**config.mk**
```make
export PLATFORM = asap7
export DESIGN_NAME = apb_slave_regs
export DESIGN_NICKNAME = d
export VERILOG_FILES = /design/src/rtl/apb_pkg.sv /design/src/rtl/apb_addr_decode.sv /design/src/rtl/apb_slave_regs.sv
export SDC_FILE = /design/constraint.sdc
export NUM_CORES = 1
export LEC_CHECK = 0
export ABC_CLOCK_PERIOD_IN_PS = 2750
export BUFFER_PORTS_ARGS = -buffer_cell BUFx4_ASAP7_75t_R
export CORE_ASPECT_RATIO = 0.75
export CORE_MARGIN = 0.5
export CORE_UTILIZATION = 50
export CORNER = BC
export DETAILED_ROUTE_END_ITERATION = 8
export PLACE_DENSITY = 0.74
export SLEW_MARGIN = 20
export SYNTH_ARGS = -nofsm -noshare
export SYNTH_HDL_FRONTEND = slang
export SYNTH_SLANG_ARGS = --single-unit
```
**constraint.sdc**
```tcl
# times in ps, capacitances in fF
create_clock -name s_apb_pclk -period 2750 [get_ports s_apb_pclk]
set_input_delay 550 -clock s_apb_pclk [delete_from_list [all_inputs] [get_ports s_apb_pclk]]
set_output_delay 550 -clock s_apb_pclk [all_outputs]
set_load 2 [all_outputs]
```
**src/rtl/apb_pkg.sv**
```systemverilog
// Shared APB completer definitions: FSM state encoding, response codes and
// the byte-strobe merge used on register writes.
package apb_pkg;

    typedef enum logic {
        IDLE   = 1'b0,
        ACCESS = 1'b1
    } apb_state_t;

    localparam logic APB_OKAY   = 1'b0;
    localparam logic APB_SLVERR = 1'b1;

    localparam int CNT_W = 4;

    function automatic logic [31:0] apb_strb_merge(
        input logic [31:0] old,
        input logic [31:0] wdata,
        input logic [3:0]  strb
    );
        logic [31:0] res;
        res = old;
        for (int n = 0; n < 4; n++) begin
            if (strb[n]) res[8*n +: 8] = wdata[8*n +: 8];
        end
        return res;
    endfunction

endpackage

```
**src/rtl/apb_addr_decode.sv**
```systemverilog
// Combinational APB address decoder: byte address to word index plus error
// flag (below base, past last register, unaligned, write to read-only reg 0).
module apb_addr_decode #(
    parameter logic [31:0] BASE_ADDR = 32'h0000_0000,
    parameter int          NUM_REGS  = 16,
    parameter int          IDX_W     = $clog2(NUM_REGS)
) (
    input  logic [31:0]      paddr,
    input  logic             pwrite,
    output logic [IDX_W-1:0] index,
    output logic             err
);

    logic [31:0] offset;
    logic [29:0] word;

    assign offset = paddr - BASE_ADDR;
    assign word   = offset[31:2];
    assign index  = word[IDX_W-1:0];

    // BASE_ADDR is word aligned, so offset[1:0] equals paddr[1:0]; the full
    // 30-bit word compare keeps high offsets from aliasing onto low registers.
    always_comb begin
        err = (paddr < BASE_ADDR)
           || (word >= 30'(NUM_REGS))
           || (offset[1:0] != 2'b00)
           || (pwrite && (word == 30'd0));
    end

endmodule

```
**src/rtl/apb_slave_regs.sv**
```systemverilog
// APB3/APB4 completer register bank with programmable wait states, byte
// strobes, read-only ID register and per-register write pulses.
//
//  state  | meaning
//  -------+-------------------------------------------------------------
//  IDLE   | no transfer; a SETUP (psel & !penable) captures the request
//  ACCESS | waiting on counter; pready when it reaches zero, abort on
//         | psel/penable dropping
module apb_slave_regs
    import apb_pkg::*;
#(
    parameter logic [31:0] BASE_ADDR   = 32'h0000_0000,
    parameter int          NUM_REGS    = 16,
    parameter int          WAIT_STATES = 0,
    parameter logic [31:0] ID_VALUE    = 32'hA9B0_0001,
    parameter logic [31:0] RESET_VALUE = 32'h0
) (
    input  logic                     s_apb_pclk,
    input  logic                     s_apb_preset,
    input  logic [31:0]              s_apb_paddr,
    input  logic                     s_apb_psel,
    input  logic                     s_apb_penable,
    input  logic                     s_apb_pwrite,
    input  logic [31:0]              s_apb_pwdata,
    input  logic [3:0]               s_apb_pstrb,
    input  logic [2:0]               s_apb_pprot,
    output logic                     s_apb_pready,
    output logic [31:0]              s_apb_prdata,
    output logic                     s_apb_pslverr,
    output logic [32*NUM_REGS-1:0]   regs_o,
    output logic [NUM_REGS-1:0]      wr_pulse_o
);

    localparam int IDX_W = $clog2(NUM_REGS);

    apb_state_t         state;
    logic [CNT_W-1:0]   cnt;
    logic [IDX_W-1:0]   idx;
    logic               wr;
    logic [31:0]        wdata;
    logic [3:0]         strb;
    logic               err;
    logic [31:0]        rdata;
    logic [31:0]        regs_q [1:NUM_REGS-1];
    logic [31:0]        view   [NUM_REGS];
    logic [NUM_REGS-1:0] wr_pulse_q;

    logic [IDX_W-1:0]   dec_index;
    logic               dec_err;
    logic               unused_pprot;

    assign unused_pprot = ^s_apb_pprot;

    apb_addr_decode #(
        .BASE_ADDR (BASE_ADDR),
        .NUM_REGS  (NUM_REGS),
        .IDX_W     (IDX_W)
    ) u_decode (
        .paddr  (s_apb_paddr),
        .pwrite (s_apb_pwrite),
        .index  (dec_index),
        .err    (dec_err)
    );

    always_comb begin
        view[0] = ID_VALUE;
        for (int i = 1; i < NUM_REGS; i++) begin
            view[i] = regs_q[i];
        end
    end

    for (genvar g = 0; g < NUM_REGS; g++) begin : g_regs_o
        assign regs_o[32*g +: 32] = view[g];
    end

    assign s_apb_pready  = (state == ACCESS) && s_apb_psel && s_apb_penable && (cnt == '0);
    assign s_apb_pslverr = (s_apb_pready && err) ? APB_SLVERR : APB_OKAY;
    assign s_apb_prdata  = (s_apb_pready && !wr) ? rdata : 32'h0;
    assign wr_pulse_o    = wr_pulse_q;

    always_ff @(posedge s_apb_pclk or posedge s_apb_preset) begin
        if (s_apb_preset) begin
            state      <= IDLE;
            cnt        <= '0;
            idx        <= '0;
            wr         <= 1'b0;
            wdata      <= '0;
            strb       <= '0;
            err        <= 1'b0;
            rdata      <= '0;
            wr_pulse_q <= '0;
            for (int i = 1; i < NUM_REGS; i++) begin
                regs_q[i] <= RESET_VALUE;
            end
        end else begin
            wr_pulse_q <= '0;
            case (state)
                IDLE: begin
                    if (s_apb_psel && !s_apb_penable) begin
                        state <= ACCESS;
                        idx   <= dec_index;
                        wr    <= s_apb_pwrite;
                        wdata <= s_apb_pwdata;
                        strb  <= s_apb_pstrb;
                        err   <= dec_err;
                        // Read data is frozen at SETUP so a concurrent write can't tear it.
                        rdata <= dec_err ? 32'h0 : view[dec_index];
                        cnt   <= CNT_W'(WAIT_STATES);
                    end
                end
                ACCESS: begin
                    if (!s_apb_psel || !s_apb_penable) begin
                        state <= IDLE;
                    end else if (cnt != '0) begin
                        cnt <= cnt - CNT_W'(1);
                    end else begin
                        state <= IDLE;
                        if (wr && !err) begin
                            for (int i = 1; i < NUM_REGS; i++) begin
                                if (idx == IDX_W'(i)) begin
                                    regs_q[i] <= apb_strb_merge(regs_q[i], wdata, strb);
                                end
                            end
                            wr_pulse_q[idx] <= 1'b1;
                        end
                    end
                end
                default: state <= IDLE;
            endcase
        end
    end

endmodule

```
**asap7_excerpts/config.mk**
```make
# Excerpt of asap7/config.mk
# A value set with ?= is a default, which the design's own settings replace.
export DONT_USE_CELLS          = *x1p*_ASAP7* *xp*_ASAP7*
export DONT_USE_CELLS          += SDF* ICG*
export IO_PLACER_H             ?= M4
export IO_PLACER_V             ?= M5
export PLACE_DENSITY ?= 0.60
export MIN_ROUTING_LAYER       ?= M2
export MIN_CLK_ROUTING_LAYER   ?= M4
export MAX_ROUTING_LAYER       ?= M7
```
**asap7_excerpts/tech.lef**
```lef
# Excerpt of asap7/lef/asap7_tech_1x_201209.lef
LAYER M1
  TYPE ROUTING ;
  DIRECTION VERTICAL ;
  PITCH 0.036 ;
  WIDTH 0.018 ;
END M1
LAYER M2
  TYPE ROUTING ;
  DIRECTION HORIZONTAL ;
  WIDTH 0.018 ;
  PITCH 0.045 0.036 ;
END M2
LAYER M3
  TYPE ROUTING ;
  DIRECTION VERTICAL ;
  PITCH 0.036 ;
  WIDTH 0.018 ;
END M3
LAYER M4
  TYPE ROUTING ;
  DIRECTION HORIZONTAL ;
  PITCH 0.048 ;
  WIDTH 0.024 ;
END M4
LAYER M5
  TYPE ROUTING ;
  DIRECTION VERTICAL ;
  PITCH 0.048 ;
  WIDTH 0.024 ;
END M5
LAYER M6
  TYPE ROUTING ;
  DIRECTION HORIZONTAL ;
  PITCH 0.064 ;
  WIDTH 0.032 ;
END M6
LAYER M7
  TYPE ROUTING ;
  DIRECTION VERTICAL ;
  PITCH 0.064 ;
  WIDTH 0.032 ;
  TYPE ROUTING ;
  DIRECTION VERTICAL ;
END M7
# Excerpt of asap7/lef/asap7sc7p5t_28_R_1x_220121a.lef
SITE asap7sc7p5t
  CLASS CORE ;
  SIZE 0.054 BY 0.270 ;
END asap7sc7p5t
```
**asap7_excerpts/setRC.tcl**
```tcl
# Excerpt of asap7/setRC.tcl
# kohm/um and fF/um, for estimates until the routed wires are extracted.
set_layer_rc -layer M2 -resistance 4.62311E-02 -capacitance 1.84542E-01
set_layer_rc -layer M3 -resistance 3.63251E-02 -capacitance 1.53955E-01
set_layer_rc -layer M4 -resistance 2.03083E-02 -capacitance 1.89434E-01
set_layer_rc -layer M5 -resistance 1.93005E-02 -capacitance 1.71593E-01
set_layer_rc -layer M6 -resistance 1.18619E-02 -capacitance 1.76146E-01
set_layer_rc -layer M7 -resistance 1.25311E-02 -capacitance 1.47030E-01
set_wire_rc -signal -resistance 3.23151E-02 -capacitance 1.73323E-01
set_wire_rc -clock -resistance 5.13971E-02 -capacitance 1.44549E-01
```
**asap7_excerpts/cells.lib**
```liberty
/* An excerpt, not the whole library; the values are those that the flow read. Cells: for some kinds
   of gate, the type with the most instances after synthesis. It also covers part of the worst setup
   path after layout. Some of that path's arcs have their delay table, with only the index points
   near the path's slews and loads. Units and nominal conditions, the same in each file, are given
   once. Everything else is left out. */
/* asap7/lib/NLDM/asap7sc7p5t_INVBUF_RVT_FF_nldm_220122.lib.gz */
library (asap7sc7p5t_INVBUF_RVT_FF_nldm_211120) {
  delay_model : table_lookup;
  capacitive_load_unit (1,ff);
  leakage_power_unit : "1pW";
  time_unit : "1ps";
  voltage_unit : "1V";
  nom_temperature : 0;
  nom_voltage : 0.77;
  operating_conditions (PVT_0P77V_0C) {
    process : 1;
    temperature : 0;
    voltage : 0.77;
  }
  lu_table_template (delay_template_7x7_x1) {
    variable_1 : input_net_transition;
    variable_2 : total_output_net_capacitance;
  }
  cell (BUFx2_ASAP7_75t_R) {
    area : 0.0729;
    leakage_power () {
      value : 86.9786;
    }
    pin (Y) {
      direction : output;
      function : "A";
      max_capacitance : 92.16;
    }
    pin (A) {
      direction : input;
      capacitance : 0.577042;
    }
  }
  cell (BUFx4_ASAP7_75t_R) {
    area : 0.10206;
    pin (Y) {
      direction : output;
      function : "A";
      max_capacitance : 184.32;
      timing () {
        related_pin : "A";
        timing_sense : positive_unate;
        timing_type : combinational;
        cell_rise (delay_template_7x7_x1) {
          index_1 ("5, 10, 20");
          index_2 ("2.88, 5.76");
          values ( \
            "17.9418, 20.6091", \
            "19.4929, 22.2241", \
            "22.6094, 25.2545" \
          );
        }
      }
    }
    pin (A) {
      direction : input;
      capacitance : 0.581966;
    }
  }
  cell (INVx1_ASAP7_75t_R) {
    area : 0.04374;
    leakage_power () {
      value : 32.6162;
    }
    pin (Y) {
      direction : output;
      function : "!A";
      max_capacitance : 46.08;
      timing () {
        related_pin : "A";
        timing_sense : negative_unate;
        timing_type : combinational;
        cell_rise (delay_template_7x7_x1) {
          index_1 ("40, 80");
          index_2 ("23.04, 46.08");
          values ( \
            "76.0423, 136.01", \
            "89.9615, 149.886" \
          );
        }
      }
    }
    pin (A) {
      direction : input;
      capacitance : 0.683716;
    }
  }
}
/* asap7/lib/NLDM/asap7sc7p5t_OA_RVT_FF_nldm_211120.lib.gz */
library (asap7sc7p5t_OA_RVT_FF_nldm_211120) {
  cell (OA21x2_ASAP7_75t_R) {
    area : 0.10206;
    leakage_power () {
      value : 118.393;
    }
    pin (Y) {
      direction : output;
      function : "(A1 * B) + (A2 * B)";
      max_capacitance : 92.16;
    }
    pin (A1) {
      direction : input;
      capacitance : 0.618357;
    }
    pin (A2) {
      direction : input;
      capacitance : 0.64849;
    }
    pin (B) {
      direction : input;
      capacitance : 0.636321;
    }
  }
}
/* asap7/lib/NLDM/asap7sc7p5t_SIMPLE_RVT_FF_nldm_211120.lib.gz */
library (asap7sc7p5t_SIMPLE_RVT_FF_nldm_250407) {
  lu_table_template (delay_template_7x7) {
    variable_1 : input_net_transition;
    variable_2 : total_output_net_capacitance;
  }
  cell (AND3x1_ASAP7_75t_R) {
    area : 0.08748;
    pin (Y) {
      direction : output;
      function : "(A * B * C)";
      max_capacitance : 46.08;
      timing () {
        related_pin : "C";
        timing_sense : positive_unate;
        timing_type : combinational;
        cell_rise (delay_template_7x7) {
          index_1 ("160, 320");
          index_2 ("0.72, 1.44, 2.88");
          values ( \
            "27.0181, 29.9648, 34.7576", \
            "31.4445, 34.7351, 39.9432" \
          );
        }
      }
    }
    pin (A) {
      direction : input;
      capacitance : 0.653322;
    }
    pin (B) {
      direction : input;
      capacitance : 0.612447;
    }
    pin (C) {
      direction : input;
      capacitance : 0.645417;
    }
  }
  cell (NAND2x1_ASAP7_75t_R) {
    area : 0.08748;
    cell_leakage_power : 73.0228;
    leakage_power () {
      value : 73.0228;
    }
    pin (Y) {
      direction : output;
      function : "(!A) + (!B)";
      max_capacitance : 46.08;
      timing () {
        related_pin : "B";
        timing_sense : negative_unate;
        timing_type : combinational;
        cell_fall (delay_template_7x7) {
          index_1 ("5, 10");
          index_2 ("1.44, 2.88");
          values ( \
            "6.60964, 9.56679", \
            "8.04685, 11.0664" \
          );
        }
      }
    }
    pin (A) {
      direction : input;
      capacitance : 1.07898;
    }
    pin (B) {
      direction : input;
      capacitance : 1.08055;
    }
  }
  cell (OR4x1_ASAP7_75t_R) {
    area : 0.10206;
    pin (Y) {
      direction : output;
      function : "(A) + (B) + (C) + (D)";
      max_capacitance : 46.08;
      timing () {
        related_pin : "D";
        timing_sense : positive_unate;
        timing_type : combinational;
        cell_fall (delay_template_7x7) {
          index_1 ("5, 10, 20, 40");
          index_2 ("2.88, 5.76, 11.52");
          values ( \
            "33.0621, 40.9857, 55.1036", \
            "33.85, 41.7729, 55.8902", \
            "35.3639, 43.2724, 57.4055", \
            "37.8695, 45.8455, 59.9948" \
          );
        }
      }
    }
    pin (A) {
      direction : input;
      capacitance : 0.65693;
    }
    pin (B) {
      direction : input;
      capacitance : 0.613645;
    }
    pin (C) {
      direction : input;
      capacitance : 0.612334;
    }
    pin (D) {
      direction : input;
      capacitance : 0.630443;
    }
  }
}
/* asap7/lib/NLDM/asap7sc7p5t_SEQ_RVT_FF_nldm_220123.lib */
library (asap7sc7p5t_SEQ_RVT_FF_nldm_220123) {
  cell (DFFASRHQNx1_ASAP7_75t_R) {
    area : 0.37908;
    leakage_power () {
      value : 190.671;
    }
    pin (QN) {
      direction : output;
      function : "IQN";
      max_capacitance : 46.08;
    }
    pin (CLK) {
      direction : input;
      capacitance : 0.503152;
    }
    pin (D) {
      direction : input;
      capacitance : 0.623429;
    }
    pin (RESETN) {
      direction : input;
      capacitance : 0.802909;
    }
    pin (SETN) {
      direction : input;
      capacitance : 1.16446;
    }
    ff (IQN,IQNN) {
      clear : "!SETN";
      clocked_on : "CLK";
      next_state : "!D";
      preset : "!RESETN";
    }
  }
}
```
After elaboration in Yosys (flattened, before gate mapping). Cells that the tools add are included. Widths: inputs -> output; s select.

Add/sub/neg operators: 1. Magnitude comparators: 4. Equal/unequal tests: 18. Multiplexer cells: 20. Bitwise logic cells: 4. Reductions and logical operators: 82.

Operators by type and width (count): $reduce_and 6->1 (60); $bmux 32 s4 (1); $mux 32 (4); $mux 16 (4); $eq 4x4->1 const B (8); $ge 30x5->1 const B (1); $logic_not 30->1 (1); $eq 4x3->1 const B (4); $mux 4 (3); $logic_and 1x1->1 (9); $eq 4x2->1 const B (2); $pmux 4 s2 (1); $ge 5x5->1 const B (1); $lt 4x5->1 const B (1); $mux 1 (5); $not 4->5 (1); $demux 1 s4 (1); $eq 4x1->1 const B (1); $ge 4x1->1 const B (1); $logic_not 1->1 (4); $logic_not 4->1 (1); $ne 2x2->1 const B (2); $reduce_bool 4->1 (1); $sub 4x1->4 const B (1); other kinds (7) (11).

Flip-flop bits (word level): 575. Input bits: 76. Output and inout bits: 562. Logic and storage cells: 198.

Longest topological paths before layout.
Depth in word-level cells: 8. Mapped depth: 8. Mapped depth without buffers: 6.

Modules after synthesis. From an unflattened synthesis, not the netlist that was laid out.

Cells, all modules: 3314. Area, all modules: 456.223 um^2.

By module, submodules not included: apb_slave_regs (instances 1, cells an instance 3298, area each 454.706 um^2, sequential area each 217.971 um^2); apb_addr_decode (instances 1, cells an instance 16, area each 1.516 um^2, sequential area each 0.000 um^2).

Least setup slack after synthesis. OpenSTA, ideal clock, no wires.

Kind: in2out. Start: input s_apb_penable. End: output s_apb_prdata[22]. Data arrival time: 668.1 ps. Setup slack: 1531.9 ps. Stages on the path: 6. Cells stage by stage: NAND2x1 > OR4x1 > BUFx6f > INVx1 > BUFx2 > AND3x1.

Word-level cells in the longest chain between the ends: 4.

RTL lines: from (decl) (line apb_slave_regs.sv:22) `input logic s_apb_penable,`; $logic_and 1x1->1 (2 in a row) (line apb_slave_regs.sv:76) `assign s_apb_pready = (state == ACCESS) && s_apb_psel && s_apb_penable && (cnt == '0);`; net s_apb_pready (line apb_slave_regs.sv:27) `output logic s_apb_pready,`; $logic_and 1x1->1 (line apb_slave_regs.sv:78) `assign s_apb_prdata = (s_apb_pready && !wr) ? rdata : 32'h0;`; $mux 32 (line apb_slave_regs.sv:78); to (decl) (line apb_slave_regs.sv:28) `output logic [31:0] s_apb_prdata,`.

The timed path passes the listed nets, and every way through them passes these cells.

Final worst setup path.
Start: input s_apb_psel. End: output s_apb_prdata[18].

Word-level cells in the longest chain between the ends: 5.

RTL lines: from (decl) (line apb_slave_regs.sv:21) `input logic s_apb_psel,`; $logic_and 1x1->1 (3 in a row) (line apb_slave_regs.sv:76); $logic_and 1x1->1 (line apb_slave_regs.sv:78); $mux 32 (line apb_slave_regs.sv:78).

Every way passes these cells.

The excerpt's cells in the synthesized netlist.
Cells by type: NAND2x1 (count 728, area of all instances 63.685 um^2); DFFASRHQNx1 (count 575, area of all instances 217.971 um^2); INVx1 (count 557, area of all instances 24.363 um^2); OA21x2 (count 533, area of all instances 54.398 um^2); BUFx2 (count 216, area of all instances 15.746 um^2); AND3x1 (count 58, area of all instances 5.074 um^2); OR4x1 (count 14, area of all instances 1.429 um^2); types not in the excerpt (27) (count 588, area of all instances 66.893 um^2); all cells (count 3269, area of all instances 449.560 um^2).

Cell delays on the worst setup path of the routed design. With extracted wires. A load is pins plus wire; the timer also models wire resistance, so a delay can differ from the table's value at that load.

Kind: in2out. Input arrival: 550.0 ps.

Arcs: BUFx4 (arc A->Y, edges rise->rise, input wire delay 0.1 ps, slew at the input 0.2 ps, fanout 2, load capacitance 2.04 fF, arc delay 15.6 ps); NAND2x1 (arc B->Y, edges rise->fall, input wire delay 0.2 ps, slew at the input 8.5 ps, fanout 3, load capacitance 2.75 fF, arc delay 10.1 ps); OR4x1 (arc D->Y, edges fall->fall, input wire delay 0.6 ps, slew at the input 15.9 ps, fanout 10, load capacitance 9.13 fF, arc delay 50.0 ps); INVx1 (arc A->Y, edges fall->rise, input wire delay 1.1 ps, slew at the input 54.3 ps, fanout 33, load capacitance 37.86 fF, arc delay 114.7 ps); AND3x1 (arc C->Y, edges rise->rise, input wire delay 13.1 ps, slew at the input 245.1 ps, fanout 1, load capacitance 0.74 fF, arc delay 29.5 ps); BUFx4 (arc A->Y, edges rise->rise, input wire delay 0.1 ps, slew at the input 12.5 ps, fanout 1, load capacitance 2.24 fF, arc delay 19.6 ps).

Data arrival time: 804.9 ps. Data required time: 2200.0 ps. Setup slack: 1395.1 ps.

==> implementation parameters <==
Parameter                              Value

Layout
  Most common library cell in the layout ignoring fill and taps ... NAND2x1_ASAP7_75t_R
  Final nets ... 4322
  Post-route cell area ... 539 µm²
  Number of diodes ... 0
  Area Overhead vs Synth ... 19.8%
  Fraction of final layout cells sized beyond drive strength 1 ... about 36%
  Most frequent cells in the layout ... NAND2x1_ASAP7_75t_R, BUFx4_ASAP7_75t_R, TIEHIx1_ASAP7_75t_R, DFFASRHQNx1_ASAP7_75t_R, INVx1_ASAP7_75t_R

Clock network
  Number of H-tree levels ... 1
  CTS Hold Bufs ... 0
  Clock tree from TritonCTS ... built
  Post-CTS setup-driven buffer insertion count ... 0
  Total of cells resized after clock tree synthesis ... 0
  Insertion delay of the later-clocked pin in the worst-skew pair ... 85 ps
  CTS Buf Count ... 30
  Clock Pin Slew Worst Setup and Hold Paths ... 16 ps
  CTS root buffer ... BUFx8_ASAP7_75t_R
  Clock Sinks ... 575
  Buffer depth of the longest clock path ... 3

Drt
  Wirelength, routed ... 13000 µm
  DR WL M4 ... 2130 µm
  M3 Wirelength ... 5970 µm
  Remaining antenna violation count after routing ... 0
  DRT Pass-1 Iters ... 4
  Detailed-route wire length per cell ... about 2.9 µm
  Wl on M2 ... 4400 µm
  Detailed Route Iter0 Violations ... 951
  Number of vias per cell after detailed routing ... about 7.7
  Via count of the routed design ... around 35000
  Post-detailed-route DRC marker count ... 0

Hold path
  Hold WC Path Type ... reg -> reg

Floorplanning
  Floorplan core area ... 896 µm²
  Placement Rows ... 96
  Initial Utilization ... approximately half
  Y dimension of the die ... between 20 and 30 µm
  Floorplan die area ... 961 µm²
  Die W ... 35.6 µm
  IO Count ... between 600 and 700

Placed design
  Area after detailed placement ... 523 µm²
  Routability congestion estimate ... 0.604
  Half-perimeter wire length after placement ... slightly above 9000 µm
  Count of input and output buffers ... 602

STA
  Worst clock skew ... ~12 ps
  Worst-case headroom to the max-slew limit ... 5.10%
  Final worst-path cycle share ... between 40% and 50%
  Worst Tran Pin Value ... 304 ps
  Max-slew violation count ... 0
  Summed negative setup slack over all endpoints ... 0 ps
  Total setup violations reported at the end of the flow ... 0
  Final period demand of the worst path ... around 1400 ps
  Unrepaired setup endpoints after global routing ... no
  Final hold violations ... 0
  Maximum operating frequency ... 0.738 GHz

Global route
  Global-route layer with the greatest usage ... M2
  GR Util M2 ... 38.5%
  Fraction of M4 tracks used by global routing ... around 6.1%
  Pin count of the biggest net entering global routing ... between 100 and 150
  Total grt overflow ... 0
  Vias in the first global route ... 28926
  M3 Track Usage GR ... 30.1%
  Global-route wire length before repair ... 18300 µm
  Overall Global Routing Usage ... 15.7%

Pwr
  Clock share of power ... between 30% and 40%
  Proportion of power drawn by combinational gates ... 20.5%
  Flop pwr share ... 42.9%
  Internal Dissipation ... ~420 µW
  Total power density per cell area ... 1210 nW/µm²
  Net switching power ... about 230 µW
  Leakage power summed over all cells ... 274 nW
  Maximum vdd drop ... 0.667 mV
  Switching portion of total power ... 35.4%

Worst setup path
  Crit-path max FO ... 33
  Setup crit end kind ... output port
  Worst EP arrival ... 805 ps
  Worst path required time ... 2200 ps
  Category of the most critical setup path ... in -> out
  Kind of launch point of the worst setup path ... primary input

Synth
  Flip-flop and latch count after synthesis ... 575
  Synthesized area ... 450 µm²
  Post-Syn Area per Cell ... about 0.14 µm²
  Biggest area consumer among synthesized cells ... DFFASRHQNx1_ASAP7_75t_R
  Count of warnings emitted by yosys ... 1
  Fraction of synthesized cell area taken by the top area cell type ... 48.5%
  Number of unique standard cell types used by synthesis ... 34
  Gate count of the mapped netlist ... roughly 3300
  Portion of the post-synthesis area used by sequential elements ... 48.5%
  Primary flip-flop cell chosen by synthesis mapping ... DFFASRHQNx1_ASAP7_75t_R
  Share of flip-flops with an asynchronous set or reset after synthesis ... between 90% and 100%
  Area contributors post-synth ... DFFASRHQNx1_ASAP7_75t_R, NAND2x1_ASAP7_75t_R, OA21x2_ASAP7_75t_R

Run status
  Run status ... completed

Run
  Max-cap viol count ... 0
-- final cells by class --
cell class | instances | area (µm²)
tie cells | 607 | 26.6
multi-input cells | 1850 | 184
clock buffers | 38 | 10.5
well taps | 241 | 7.03
repair buffers | 625 | 65.3
fillers | 4901 | 357
clock inverters | 18 | 3.25
inverters | 557 | 24.4
flip-flops and latches | 575 | 218
-- worst max-delay path, cell delays in order --
cell and delay, ps:
BUFx4_ASAP7_75t_R 16, NAND2x1_ASAP7_75t_R 10, OR4x1_ASAP7_75t_R 50, INVx1_ASAP7_75t_R 115, AND3x1_ASAP7_75t_R 29, BUFx4_ASAP7_75t_R 20
-- registers in the layout, indices dropped and copies added, names as in the netlist, 4 cells and up --
| name | cells |
|---|---|
| cnt | 4 |
| idx | 4 |
| rdata | 32 |
| regs_o | 480 |
| strb | 4 |
| wdata | 32 |
| wr_pulse_o | 16 |
-- synth_stat cells (all sizes together) (5+ instances only) --
cell and instances:
INV 557, NOR2 72, BUF 285, AND3 58, OR5 5, AND2 24, AO22 12, OA21 533
OR4 21, OA33 22, DFFASRHQN 575, OA211 196, OR3 69, AO32 27, NAND2 728, AO21 59
-- per-layer routing --
layer	vias to the layer above	part of all wire (%)
M1	11735	-
M4	506	16
M7	-	0.039
M5	10	3.5
M6	2	0.039
M3	3159	46
M2	19430	34
-- power groups by stage --
stage                     Combinational [mW]  Clock (mW)  Sequential [mW]
final                                  0.133       0.238            0.279
after global routing                   0.138       0.246            0.280
after CTS                              0.131       0.237            0.278
after detailed placement               0.131           0            0.284
after global placement                 0.130           0            0.283
after floorplan                        0.123           0            0.260
-- worst paths after layout --
check	startpoint	cells past startpoint	to	slack, ps
worst min register to register	err$_DFFE_PP0P_	1	err$_DFFE_PP0P_	44
worst min-delay path	err$_DFFE_PP0P_	1	err$_DFFE_PP0P_	44
max in group asynchronous	s_apb_preset	5	regs_o[466]$_DFFE_PP0P_	2041
worst max-delay path	s_apb_psel	6	s_apb_prdata[18]	1395
worst max register to register	state$_DFF_PP0_	7	rdata[14]$_DFFE_PP0P_	2427
min in group asynchronous	s_apb_preset	2	regs_o[103]$_DFFE_PP0P_	484
-- stage by stage --
step / utilization [%] / cells / hold slack, ps / setup WS (ps) / total power [mW]
after global placement: 58.4 / 4448 / 44.6 / 1405 / 0.413
after floorplan: - / 3874 / 42.1 / 1092 / 0.383
after CTS: 59.9 / 4506 / 44.3 / 1399 / 0.647
after global routing: 60.1 / 4511 / 46.8 / 1385 / 0.664
after detailed placement: 58.4 / 4450 / 44.0 / 1400 / 0.414
final: 60.1 / 4511 / 44.3 / 1395 / 0.649
-- logic make-up after synthesis --
| kind of cell | Yosys count | synth area share, % |
|---|---|---|
| xor gates and xnor gates | 1 | 0.0357 |
| other | 2 | 0.0195 |
| and+or+nand+nor | 985 | 20.2 |
| AOI/OAI and AO/OA | 864 | 20.6 |
| DFF | 575 | 48.5 |
| buffers and inverters | 842 | 10.7 |
Power figures use the tool's default switching activity.
